## src/rtl/borrow_la_pkg.sv

```systemverilog
// Shared types and sizing helpers for the sequential borrow-lookahead subtractor.
package borrow_la_pkg;

    localparam int SLICE = 4;

    typedef enum logic [1:0] {
        IDLE = 2'd0,
        RUN  = 2'd1,
        DONE = 2'd2
    } state_e;

    // Slice-index register width; at least one bit even for a single-slice build.
    function automatic int idx_w(input int width);
        int n;
        n = width / SLICE;
        return (n <= 1) ? 1 : $clog2(n);
    endfunction

endpackage

```

## src/rtl/borrow_la4.sv

```systemverilog
// Combinational 4-bit borrow-lookahead slice: d = a - b - bin, bout = borrow out.
module borrow_la4 (
    input  logic [3:0] a,
    input  logic [3:0] b,
    input  logic       bin,
    output logic [3:0] d,
    output logic       bout
);

    logic [3:0] g, p;
    logic [4:0] bor;

    assign g = ~a & b;
    assign p = ~(a ^ b);

    // Two-level lookahead: every internal borrow depends only on g/p and bin.
    assign bor[0] = bin;
    assign bor[1] = g[0] | (p[0] & bin);
    assign bor[2] = g[1] | (p[1] & g[0]) | (p[1] & p[0] & bin);
    assign bor[3] = g[2] | (p[2] & g[1]) | (p[2] & p[1] & g[0])
                  | (p[2] & p[1] & p[0] & bin);
    assign bor[4] = g[3] | (p[3] & g[2]) | (p[3] & p[2] & g[1])
                  | (p[3] & p[2] & p[1] & g[0]) | (p[3] & p[2] & p[1] & p[0] & bin);

    assign d    = a ^ b ^ bor[3:0];
    assign bout = bor[4];

endmodule

```

## src/rtl/borrow_la_sub_seq.sv

```systemverilog
// Multi-cycle A - B - Bin: one 4-bit lookahead slice per clock, LSB first,
// borrow carried between slices in a register. Valid/ready on both sides.
module borrow_la_sub_seq
    import borrow_la_pkg::*;
#(
    parameter int WIDTH = 16
) (
    input  logic             clk,
    input  logic             rst_n,
    input  logic             in_valid,
    output logic             in_ready,
    input  logic [WIDTH-1:0] A,
    input  logic [WIDTH-1:0] B,
    input  logic             Bin,
    output logic             out_valid,
    input  logic             out_ready,
    output logic [WIDTH-1:0] Diff,
    output logic             Bout,
    output logic             Zero
);

    localparam int NSL = WIDTH / SLICE;
    localparam int IW  = idx_w(WIDTH);

    generate
        if ((WIDTH % SLICE) != 0 || WIDTH < SLICE) begin : g_bad_width
            $error("borrow_la_sub_seq: WIDTH must be a multiple of 4 and >= 4");
        end
    endgenerate

    state_e           state_q;
    logic [IW-1:0]    idx_q;
    logic             bor_q;
    logic [WIDTH-1:0] a_q, b_q, diff_q;
    logic             bout_q, zero_q, out_valid_q;

    logic [3:0]       sl_d;
    logic             sl_bout;
    logic [WIDTH-1:0] diff_nxt;
    logic             last;

    borrow_la4 u_slice (
        .a    (a_q[idx_q*SLICE +: SLICE]),
        .b    (b_q[idx_q*SLICE +: SLICE]),
        .bin  (bor_q),
        .d    (sl_d),
        .bout (sl_bout)
    );

    // Full Diff as it will look after this slice lands; Zero is judged on this.
    always_comb begin
        diff_nxt = diff_q;
        diff_nxt[idx_q*SLICE +: SLICE] = sl_d;
    end

    assign last = (idx_q == IW'(NSL - 1));

    always_ff @(posedge clk or negedge rst_n) begin
        if (!rst_n) begin
            state_q     <= IDLE;
            idx_q       <= '0;
            bor_q       <= 1'b0;
            a_q         <= '0;
            b_q         <= '0;
            diff_q      <= '0;
            bout_q      <= 1'b0;
            zero_q      <= 1'b0;
            out_valid_q <= 1'b0;
        end else begin
            case (state_q)
                IDLE: begin
                    if (in_valid) begin
                        a_q     <= A;
                        b_q     <= B;
                        bor_q   <= Bin;
                        idx_q   <= '0;
                        state_q <= RUN;
                    end
                end
                RUN: begin
                    diff_q <= diff_nxt;
                    bor_q  <= sl_bout;
                    idx_q  <= idx_q + 1'b1;
                    if (last) begin
                        bout_q      <= sl_bout;
                        zero_q      <= (diff_nxt == '0);
                        out_valid_q <= 1'b1;
                        state_q     <= DONE;
                    end
                end
                DONE: begin
                    if (out_ready) begin
                        out_valid_q <= 1'b0;
                        state_q     <= IDLE;
                    end
                end
                default: state_q <= IDLE;
            endcase
        end
    end

    assign in_ready  = (state_q == IDLE);
    assign out_valid = out_valid_q;
    assign Diff      = diff_q;
    assign Bout      = bout_q;
    assign Zero      = zero_q;

endmodule

```

## config.mk

```make
export PLATFORM = ihp-sg13g2
export DESIGN_NAME = borrow_la_sub_seq
export DESIGN_NICKNAME = d
export VERILOG_FILES = /design/src/rtl/borrow_la_pkg.sv /design/src/rtl/borrow_la4.sv /design/src/rtl/borrow_la_sub_seq.sv
export SDC_FILE = /design/constraint.sdc
export NUM_CORES = 1
export LEC_CHECK = 0
export BUFFER_PORTS_ARGS = -buffer_cell sg13g2_buf_2
export CAP_MARGIN = 20
export CORE_MARGIN = 35
export CORE_UTILIZATION = 55
export CTS_CLUSTER_DIAMETER = 120
export DETAILED_ROUTE_END_ITERATION = 10
export HOLD_SLACK_MARGIN = 0.15
export MAX_ROUTING_LAYER = Metal4
export PLACE_DENSITY = 0.81
export SYNTH_ARGS = -nofsm -noshare
export SYNTH_HDL_FRONTEND = slang
export SYNTH_HIERARCHICAL = 1
export SYNTH_SLANG_ARGS = --single-unit
```

## constraint.sdc

```tcl
create_clock -name clk -period 4.9 [get_ports clk]
set_input_delay 0.735 -clock clk [delete_from_list [all_inputs] [get_ports clk]]
set_output_delay 0.735 -clock clk [all_outputs]
set_load 0.02 [all_outputs]
```

# Yosys cells after proc, flatten, opt, wreduce, memory -nomap -nowiden
# Index checks and enable logic that the tools add are counted.
[totals] in_bits=37 ramBits=0 ff_bits=56 out_inout_bits=20 rom_bits=0 mem_count=0 latchBits=0
[classes] n_bitwise=31 n_addsub=2 eq_ne=6 shift=4 div_mod_pow=0 n_reduce_logical=9 order_cmp=0 mul=0 muxes=12
[op_table] operator="4-bit negator with 34-bit output" n=1
[op_table] operator="4-bit by 34-bit variable shift with 16-bit output (first input constant)" n=1
[op_table] operator="4-bit by 34-bit indexed part select with 16-bit output" n=1
[op_table] operator="16-bit by 5-bit indexed part select with 4-bit output" n=2
[op_table] operator="1-bit bitwise AND" n=16
[op_table] operator="16-bit bitwise mux" n=1
[op_table] operator="16-bit logical NOT" n=1
[op_table] operator="1-bit bitwise OR" n=10
[op_table] operator="2-bit 2-to-1 mux" n=4
[op_table] operator="4-bit inverter" n=2
[op_table] operator="4-bit bitwise XOR" n=2
[op_table] operator="2-bit != test (second input constant)" n=3
[op_table] operator="2-bit case mux with 3 select lines" n=1
[op_table] operator="2-bit AND reduction" n=3
[op_table] operator="3-bit AND reduction" n=2
[op_table] operator="4-bit bitwise AND" n=1
[op_table] operator="2-bit equality test (second input constant)" n=2
[op_table] operator="1-bit case mux with 2 select lines" n=2
[op_table] operator="2-bit case mux with 2 select lines" n=1
[op_table] operator="2-bit nonzero test" n=2
[op_table] operator="1-bit 2-to-1 mux" n=3
[op_table] operator="2-bit by 1-bit adder with 2-bit output (second input constant)" n=1
[op_table] operator="2-bit by 1-bit equality test with 1-bit output (second input constant)" n=1
[op_table] operator="2-bit logical NOT" n=1

# Depth between registers and ports, before layout
# Gate-level depths: netlist of run 1.
[depth] depth_word=11 mapped_depth=12 ltp_nobuf=10

# By module
# Netlist of run 1, hierarchy kept.
[modules_own_cells] module="borrow_la_sub_seq" seq_area_each_um2=2743.4 area_per_inst_um2=4597.6 cells_each=179 instances=1
[modules_own_cells] module="borrow_la4" seq_area_each_um2=0.0 area_per_inst_um2=264.9 cells_each=26 instances=1

# Least setup slack after synthesis of run 1
# No wires, ideal clock.
[synth_timing] kind="register -> register" start="register idx_q[0]" end="register zero_q (netlist: Zero)" path_buffers=2 setup_ns=0.117 path_stages_with_launch=12 arrival_ns=1.796 slack_ns=2.987 period_less_slack_ns=1.913 path_cell_list="dfrbpq_1 > buf_4 > buf_2 > mux4_1 > nand2b_1 > nand4_1 > o21ai_1 > xnor2_1 > nor3_1 > and4_1 > and4_1 > a21o_1"
[synth_via] elab_cells_between_ends=29 classes_between="add/sub: 1; eq/ne: 1; shift: 4; mux: 1; bitwise: 20; reduce/logical: 2"
[synth_rtl] item="start, declared" line_no="borrow_la_sub_seq.sv:32" source="logic [IW-1:0] idx_q;"
[synth_rtl] item="start signal, assigned" line_no="borrow_la_sub_seq.sv:83" source="idx_q <= idx_q + 1'b1;"
[synth_rtl] item="16-bit by 5-bit indexed part select with 4-bit output (on tied branches)" line_no="borrow_la_sub_seq.sv:43, borrow_la_sub_seq.sv:44"
[synth_rtl] item="4-bit bitwise XOR / 4-bit inverter (equally long branches)" line_no="borrow_la4.sv:14, borrow_la4.sv:25, borrow_la4.sv:13"
[synth_rtl] item="4-bit inverter / 4-bit bitwise AND (equally long branches)" line_no="borrow_la4.sv:14, borrow_la4.sv:13"
[synth_rtl] item="1-bit bitwise AND" line_no="borrow_la4.sv:19" source="assign bor[2] = g[1] | (p[1] & g[0]) | (p[1] & p[0] & bin);"
[synth_rtl] item="1-bit bitwise OR / 1-bit bitwise AND (equally long branches)" line_no="borrow_la4.sv:19"
[synth_rtl] item="1-bit bitwise OR" line_no="borrow_la4.sv:19"
[synth_rtl] item="4-bit bitwise XOR (*)" line_no="borrow_la4.sv:25" source="assign d = a ^ b ^ bor[3:0];"
[synth_rtl] item="via sl_d[2]" line_no="borrow_la_sub_seq.sv:37" source="logic [3:0] sl_d;"
[synth_rtl] item="4-bit by 34-bit indexed part select with 16-bit output (*)" line_no="borrow_la_sub_seq.sv:53" source="diff_nxt[idx_q*SLICE +: SLICE] = sl_d;"
[synth_rtl] item="16-bit bitwise mux (*)" line_no="borrow_la_sub_seq.sv:53"
[synth_rtl] item="16-bit logical NOT (*)" line_no="borrow_la_sub_seq.sv:86" source="zero_q <= (diff_nxt == '0);"
[synth_rtl] item="end signal, assigned" line_no="borrow_la_sub_seq.sv:86"
[synth_rtl] item="end, declared" line_no="borrow_la_sub_seq.sv:35" source="logic bout_q, zero_q, out_valid_q;"
# Mark *: on every way through the listed nets, which the timed path passes. The rest lies on a longest branch.
# A chain may end at the register's enable or synchronous reset.

# Worst setup path after layout of run 1
# Same ends and word-level chain as after synthesis.

==> results.json, run 1 <==
{
  "status": "finished clean",
  "io_pins": 57,
  "start_util_pct": 57.3,
  "crit_type": "flip-flop to flip-flop",
  "cts_buffer_depth": 2,
  "vias_per_cell": 6.14,
  "period_needed_ps": 2350,
  "relSlewSlack_pct": 84.1,
  "whs_endpoint": "Diff[7]",
  "antenna_found_initial": 0,
  "slew_violations": 0,
  "worst_pin_slew_ps": 399,
  "startpoint_type": "flip-flop",
  "timing.final.hold_violations": 0,
  "drv_fanout": 0,
  "cp.required_ps": 5030,
  "worstPathMaxFanout": 8,
  "routedWlPerCell_um": 31.6,
  "r2r_setup_slack_ps": 2550,
  "setup.worst_path.start": "idx_q[0]",
  "seq_area_frac_synth_pct": 56.4,
  "avgSynthCellArea_um2": 23.7,
  "cts_inserted_buffers": 9,
  "cts_setup_buffers": 0,
  "path_clk_slew_ps": 50,
  "diodes": 0,
  "arrival_ps": 2480,
  "grt_max_degree": 9,
  "core_um2": 8490,
  "htree_num_levels": 3,
  "timing.rr.end": "Zero",
  "r2r_cells": 10,
  "totalWireLength_um": 8840,
  "tns_ps": 0,
  "cts_resized": 0,
  "cts_tree": "done",
  "ys_types": 30,
  "antenna_left": 0,
  "critPathCaptureType": "flip-flop",
  "io_buffers": 56,
  "grt_overflow": 0,
  "yosys_most_used_dff": "dfrbpq_1",
  "num_tap_cells": 0,
  "cts.sinks": 56,
  "clock.fmax_mhz": 425,
  "min_from": "Diff[7]",
  "fin_nets": 319,
  "vias": 1719,
  "finalClockSkew_ps": 3.32,
  "die-area_um2": 26900,
  "drtPass1Iterations": 4,
  "clk-insertion-delay-late_ps": 240,
  "ys_seq_elements": 56,
  "first_iter_violations": 106,
  "dp_hpwl_um": 7260,
  "netlist_area_um2": 4860,
  "fin_crit_sh_pct": 48.0,
  "holdCritPathClass": "flip-flop to flip-flop",
  "die_h_um": 164,
  "first_global_vias": 1881,
  "whs_path_depth": 2,
  "rsz0062_at_grt": "no",
  "fp.dieW_um": 164,
  "post-route-drc-count": 0,
  "final_layout_size_suffix_gt1_share_pct": 25.4,
  "area_delta_synth_final_pct": 13.3,
  "syn_nets": 242,
  "setup_viol": 0,
  "cap_violations": 0,
  "grtUsageTotal_pct": 6.30,
  "yosys_warnings": 4,
  "rows": 24,
  "gp_congestion": 0.633,
  "hold_slack_ps": 309,
  "root_buffer": "buf_4",
  "r2r_start": "idx_q[0]",
  "holdBufCountCts": 0,
  "grt_pass1_wl_um": 13200,
  "synthCells": 205
}
-- metrics by stage --
step	utilization [%]	instance area [um^2]	std cells	worst slack [ps]
after floorplan	-	4860	205	2990
after global placement	63.3	5380	271	2780
after detailed placement	63.3	5380	271	2580
after CTS	64.9	5510	280	2580
after global routing	64.9	5510	280	2440
final	64.9	5510	280	2550
-- synthesized netlist by cell type, types with 3 or more instances --
master	n	area share, %
mux4_1	8	6.3
nor2_1	7	1.0
a21oi_1	4	0.75
dfrbpq_1	56	56
nor2b_1	5	0.93
nand2_1	7	1.0
inv_1	8	0.90
or2_1	3	0.56
nor3_1	5	0.93
nand2b_1	7	1.3
o21ai_1	12	2.2
xnor2_1	6	1.8
mux2_1	48	18
buf_2	7	1.3
-- registers in the layout, summed over array words and instances, names as in the netlist --
| name | count |
|---|---|
| Diff | 16 |
| state_q | 2 |
| idx_q | 2 |
| b_q | 16 |
| out_valid | 1 |
| bor_q | 1 |
| a_q | 16 |
| Bout | 1 |
| Zero | 1 |
-- cell type report --
class                      instances  area [um^2]
clock buffer                       9          131
fill                             404         2980
inverter                           8         43.5
multi-input combinational        131         1940
sequential                        56         2740
timing repair buffer              76          653
-- cell families (layout without fill, tap and decap cells) --
group	after synthesis	after routing	share of synthesized area (%)
AOI/OAI and AO/OA	21	21	4.29
xor gates and xnor gates	7	7	2.09
buffers and inverters	18	93	3.73
DFF	56	56	56.4
muxes	58	58	25.0
and+or+nand+nor	45	45	8.47
-- how the worst max path moves through the flow --
stage / endpoint / cells after the start
floorplan: Zero / 11
global placement: Zero / 10
detailed placement: Zero / 10
CTS: Zero / 10
global route: Zero / 10
finish: Zero / 10
-- worst max-delay path, stage by stage, from the launching register on --
cell	delay, ps
dfrbpq_1	220
buf_1	340
mux4_1	370
nand2b_1	80
nand4_1	170
o21ai_1	150
xnor2_1	270
nor3_1	190
and4_1	200
and4_1	160
a21o_1	100
-- layout by cell type, fill, tap and decap left out, drive strengths merged, types with 2 or more instances in the layout --
master	synthesis	layout
and4	2	2
a221oi	2	2
nor2b	6	6
a21oi	4	4
a22oi	2	2
buf	10	85
nor2	8	8
o21ai	12	12
mux4	8	8
inv	8	8
nand3	2	2
mux2	50	50
or2	4	4
xnor2	6	6
nand2b	7	7
nand2	8	8
nor3	5	5
dfrbpq	56	56
-- metal layers --
layer   vias to the layer above  routed length (um)  global-route usage [%]
Metal5                        -                   0                       -
Metal4                        0                  39                       0
Metal2                      775                4690                    11.1
Metal1                      933                   -                       -
Metal3                       11                4110                    7.49
Power of run 1 is not shown: default switching activity piles up to over one toggle a cycle in this logic, so the estimate is an artifact.
==> run 2, diff against run 1 <==
==> constraint.sdc (replaced) <==
create_clock -name clk -period 2.4 [get_ports clk]
set_input_delay 0.36 -clock clk [delete_from_list [all_inputs] [get_ports clk]]
set_output_delay 0.36 -clock clk [all_outputs]
set_load 0.02 [all_outputs]
==> results.json, run 2 (synthesized netlist as in run 1, its figures left out) <==
{
  "io_buffers": 56,
  "gp_congestion": 0.639,
  "fin_crit_sh_pct": 82.2,
  "htree_num_levels": 3,
  "r2r_setup_slack_ps": 430,
  "holdBufCountCts": 0,
  "setup_viol": 0,
  "worst_pin_slew_ps": 398,
  "critPathCaptureType": "flip-flop",
  "final_layout_size_suffix_gt1_share_pct": 25.9,
  "worstPathMaxFanout": 8,
  "area_delta_synth_final_pct": 13.0,
  "cts_resized": 0,
  "totalWireLength_um": 8450,
  "crit_type": "flip-flop to flip-flop",
  "r2r_cells": 10,
  "vias_per_cell": 6.17,
  "timing.rr.end": "Zero",
  "rows": 24,
  "die_h_um": 164,
  "route.metal3.wl_um": 4080,
  "cts_tree": "done",
  "cts_buffer_depth": 2,
  "period_needed_ps": 1970,
  "antenna_left": 0,
  "antenna_found_initial": 0,
  "rsz0062_at_grt": "no",
  "status": "finished clean",
  "grtUsageTotal_pct": 5.88,
  "r2r_start": "idx_q[0]",
  "cts_setup_buffers": 0,
  "path_clk_slew_ps": 50,
  "fin_nets": 317,
  "root_buffer": "buf_4",
  "hold_slack_ps": 304,
  "cap_violations": 0,
  "startpoint_type": "flip-flop",
  "timing.final.hold_violations": 0,
  "clock.fmax_mhz": 507,
  "final_cell_mix": "57 x buf_2, 56 x dfrbpq_1, 48 x mux2_1",
  "vias": 1716,
  "grt_max_degree": 9,
  "relSlewSlack_pct": 84.1,
  "post-route-drc-count": 0,
  "grt_overflow": 0,
  "dp_hpwl_um": 6960,
  "wl_metal2_um": 4280,
  "whs_path_depth": 2,
  "cts_inserted_buffers": 9,
  "core_um2": 8490,
  "grt_pass1_wl_um": 12300,
  "cp.required_ps": 2510,
  "first_global_vias": 1768,
  "clk-insertion-delay-late_ps": 230,
  "wl_metal4_um": 84,
  "setup.worst_path.start": "idx_q[0]",
  "slew_violations": 0,
  "drv_fanout": 0,
  "die-area_um2": 26900,
  "fp.dieW_um": 164,
  "first_iter_violations": 92,
  "whs_endpoint": "Diff[3]",
  "drtPass1Iterations": 4,
  "holdCritPathClass": "flip-flop to flip-flop",
  "finalClockSkew_ps": 5.17,
  "io_pins": 57,
  "cts.sinks": 56,
  "arrival_ps": 2090,
  "diodes": 0,
  "mostFrequentLayoutCell": "buf_2",
  "start_util_pct": 57.3,
  "num_tap_cells": 0,
  "min_from": "Diff[3]",
  "tns_ps": 0,
  "routedWlPerCell_um": 30.4
}
## run 2: changes by cell type in the layout (fill, tap and decap cells not counted), sizes merged
| cell | previous run | this run |
|---|---|---|
| buf | 85 | 83 |
## run 2: layout make-up
type / instances / area (um^2)
repair buffers: 74 / 640
multi-input cells: 131 / 1940
fillers: 419 / 3000
flip-flops and latches: 56 / 2740
clock buffers: 9 / 131
inverters: 8 / 43.5
## run 2: through the flow
| stage | utilization (%) | setup WS, ps | cells | area, um^2 |
|---|---|---|---|---|
| after floorplan | - | 487 | 205 | 4860 |
| after global placement | 63.2 | 506 | 269 | 5370 |
| after detailed placement | 63.2 | 466 | 269 | 5370 |
| after CTS | 64.7 | 455 | 278 | 5500 |
| after global routing | 64.7 | 292 | 278 | 5500 |
| final | 64.7 | 427 | 278 | 5500 |
## run 2: worst max path at each step
stage,slack [ps],to,depth (start not counted)
5_1_grt,290,Zero,10
2_1_floorplan,490,Zero,11
6_report,430,Zero,10
3_5_place_dp,470,Zero,10
3_3_place_gp,510,Zero,10
4_1_cts,460,Zero,10
## run 2: routing by layer
| layer | vias up | track usage [%] | part of all wire, % |
|---|---|---|---|
| Metal1 | 927 | - | - |
| Metal2 | 774 | 9.77 | 51 |
| Metal3 | 15 | 7.44 | 48 |
| Metal4 | 0 | 0 | 0.99 |
| Metal5 | - | - | 0 |
## run 2: worst max-delay path: stages (launching register included)
cell and delay [ps]:
dfrbpq_1 310, buf_1 290, mux4_1 360, a21oi_1 90, a21oi_1 80, a21oi_1 90
xnor2_1 150, nor3_1 130, mux2_2 140, and4_1 130, a21o_1 100
Power of run 2 is left out for the same reason.
==> run 3, diff against run 2 <==
--- a/config.mk
+++ b/config.mk
@@ -5,6 +5,7 @@
 export SDC_FILE = /design/constraint.sdc
 export NUM_CORES = 1
 export LEC_CHECK = 0
+export ABC_AREA = 1
 export BUFFER_PORTS_ARGS = -buffer_cell sg13g2_buf_2
 export CAP_MARGIN = 20
 export CORE_MARGIN = 35
==> constraint.sdc (replaced) <==
create_clock -name clk -period 1.9 [get_ports clk]
set_input_delay 0.285 -clock clk [delete_from_list [all_inputs] [get_ports clk]]
set_output_delay 0.285 -clock clk [all_outputs]
set_load 0.02 [all_outputs]
==> results.json, run 3 <==
{
  "finalClockSkew_ps": 6.72,
  "synthTopCellsByArea": "dfrbpq_1 55%, mux2_1 14%, nand2_1 8.3%, a22oi_1 3.3%, nor2_1 2.0%",
  "syn_nets": 303,
  "die_h_um": 165,
  "cap_violations": 0,
  "ys_types": 22,
  "vias": 2113,
  "synthCells": 266,
  "num_tap_cells": 0,
  "final_layout_size_suffix_gt1_share_pct": 25.1,
  "crit_type": "flip-flop to flip-flop",
  "yosysMostFrequentCell": "nand2_1",
  "cts_tree": "done",
  "antenna_left": 0,
  "period_needed_ps": 1780,
  "start_util_pct": 57.9,
  "clk-insertion-delay-late_ps": 230,
  "yosys_warnings": 4,
  "io_pins": 57,
  "holdCritPathClass": "input pin to flip-flop",
  "final_cell_mix": "57 x buf_2, 55 x nand2_1, 54 x dfrbpq_1",
  "dp_hpwl_um": 7890,
  "grt_overflow": 0,
  "grtUsagemetal4_pct": 0.0497,
  "post-route-drc-count": 0,
  "gr-usage-metal2_pct": 12.1,
  "avgSynthCellArea_um2": 18.8,
  "status": "finished clean",
  "hold_slack_ps": 239,
  "fp.dieW_um": 165,
  "rows": 24,
  "path_clk_slew_ps": 50,
  "yosysTopAreaCellShare_pct": 55.0,
  "cts_inserted_buffers": 9,
  "startpoint_type": "flip-flop",
  "metal3_usage_pct": 7.88,
  "grtUsageTotal_pct": 6.77,
  "worstPathMaxFanout": 8,
  "netlist_area_um2": 4990,
  "cts.sinks": 56,
  "grt_pass1_wl_um": 14400,
  "routedWlPerCell_um": 26.6,
  "first_iter_violations": 80,
  "timing.final.hold_violations": 0,
  "critPathCaptureType": "flip-flop",
  "first_global_vias": 2093,
  "ys_seq_elements": 56,
  "drv_fanout": 0,
  "root_buffer": "buf_4",
  "area_delta_synth_final_pct": 15.8,
  "vias_per_cell": 5.82,
  "slew_violations": 0,
  "totalWireLength_um": 9650,
  "clock.fmax_mhz": 561,
  "yosys_most_used_dff": "dfrbpq_1",
  "gp_congestion": 0.639,
  "fin_nets": 402,
  "core_um2": 8620,
  "synthTopCellsByCount": "57 x nand2_1, 56 x dfrbpq_1, 38 x mux2_1, 18 x inv_1, 15 x a22oi_1",
  "fin_crit_sh_pct": 93.8,
  "cts_buffer_depth": 2,
  "seq_area_frac_synth_pct": 55.0,
  "drtPass1Iterations": 4,
  "busiest_layer": "Metal2",
  "io_buffers": 56,
  "worst_pin_slew_ps": 254,
  "die-area_um2": 27300,
  "cp.required_ps": 2020,
  "diodes": 0,
  "yosys.area.top_type": "dfrbpq_1",
  "grt_max_degree": 9,
  "mostFrequentLayoutCell": "buf_2",
  "relSlewSlack_pct": 89.9,
  "setup_viol": 0,
  "antenna_found_initial": 0,
  "arrival_ps": 1900,
  "htree_num_levels": 3
}
## run 3: cell count changes in the layout (fill, tap and decap cells not counted), sizes merged, moves of 4 or more
cell	before	now
a22oi	2	15
nor2b	6	1
nand2	8	66
nor2	8	19
mux4	8	0
inv	8	21
buf	83	106
a21oi	4	8
mux2	50	40
or2	4	0
## run 3: layout make-up
| cell class | instances | area, um^2 |
|---|---|---|
| Timing Repair Buffer | 97 | 807 |
| Clock buffer | 9 | 131 |
| Sequential cell | 56 | 2750 |
| Inverter | 21 | 125 |
| Fill cell | 425 | 2840 |
| Multi-Input combinational cell | 180 | 1970 |
## run 3: repair_timing
action,in CTS,in global routing
gates cloned,0,0
hold buffers,0,0
setup buffers,0,15
setup endpoints to repair,1,2
resized for setup,1,5
pin swaps,0,6
## run 3: path summary, 6_finish.rpt
| path | startpoint | to | slack [ps] | depth (start not counted) |
|---|---|---|---|---|
| worst max register to register | idx_q[0] | Zero | 120 | 13 |
| worst max-delay path | idx_q[0] | Zero | 120 | 13 |
| worst min register to register | Diff[14] | Diff[14] | 310 | 2 |
| min in group asynchronous | rst_n | a_q[1] | 270 | 1 |
| max in group asynchronous | rst_n | Diff[5] | 1100 | 3 |
| worst min-delay path | A[10] | a_q[10] | 240 | 2 |
## run 3: through the flow
stage / area (um^2) / cells / setup WS, ps / util [%] / TNS (ps)
after global placement: 5530 / 339 / 122 / 64.1 / 0
after floorplan: 4990 / 266 / 271 / - / 0
after CTS: 5660 / 348 / 22.4 / 65.6 / 0
after global routing: 5780 / 363 / -26.0 / 67.0 / -26.0
after detailed placement: 5530 / 339 / 9.81 / 64.1 / 0
final: 5780 / 363 / 117 / 67.0 / 0
## run 3: kinds of logic after synthesis
family,count (synthesis),share of synthesized area [%]
AND/OR/NAND/NOR,100,16.3
flip-flops,56,55.0
multiplexers,40,14.6
AO/OA/AOI/OAI,34,6.71
buffers and inverters,30,5.71
XOR/XNOR,6,1.75
## run 3: critical path: stages (launching register included)
cell and delay [ps]:
dfrbpq_2 240, inv_1 70, nor2_2 140, buf_2 120, buf_1 80, nand2_1 50, nand3_1 70, xnor2_1 150
xnor2_1 220, nor3_1 210, nand2_1 110, nor3_2 100, nand2_1 60, nand2_1 30
## run 3: routing by layer
layer / vias to the layer above / routed length [um]
Metal1: 1126 / -
Metal2: 940 / 5040
Metal3: 47 / 4310
Metal4: 0 / 310
Metal5: - / 0
Power of run 3 is left out for the same reason.
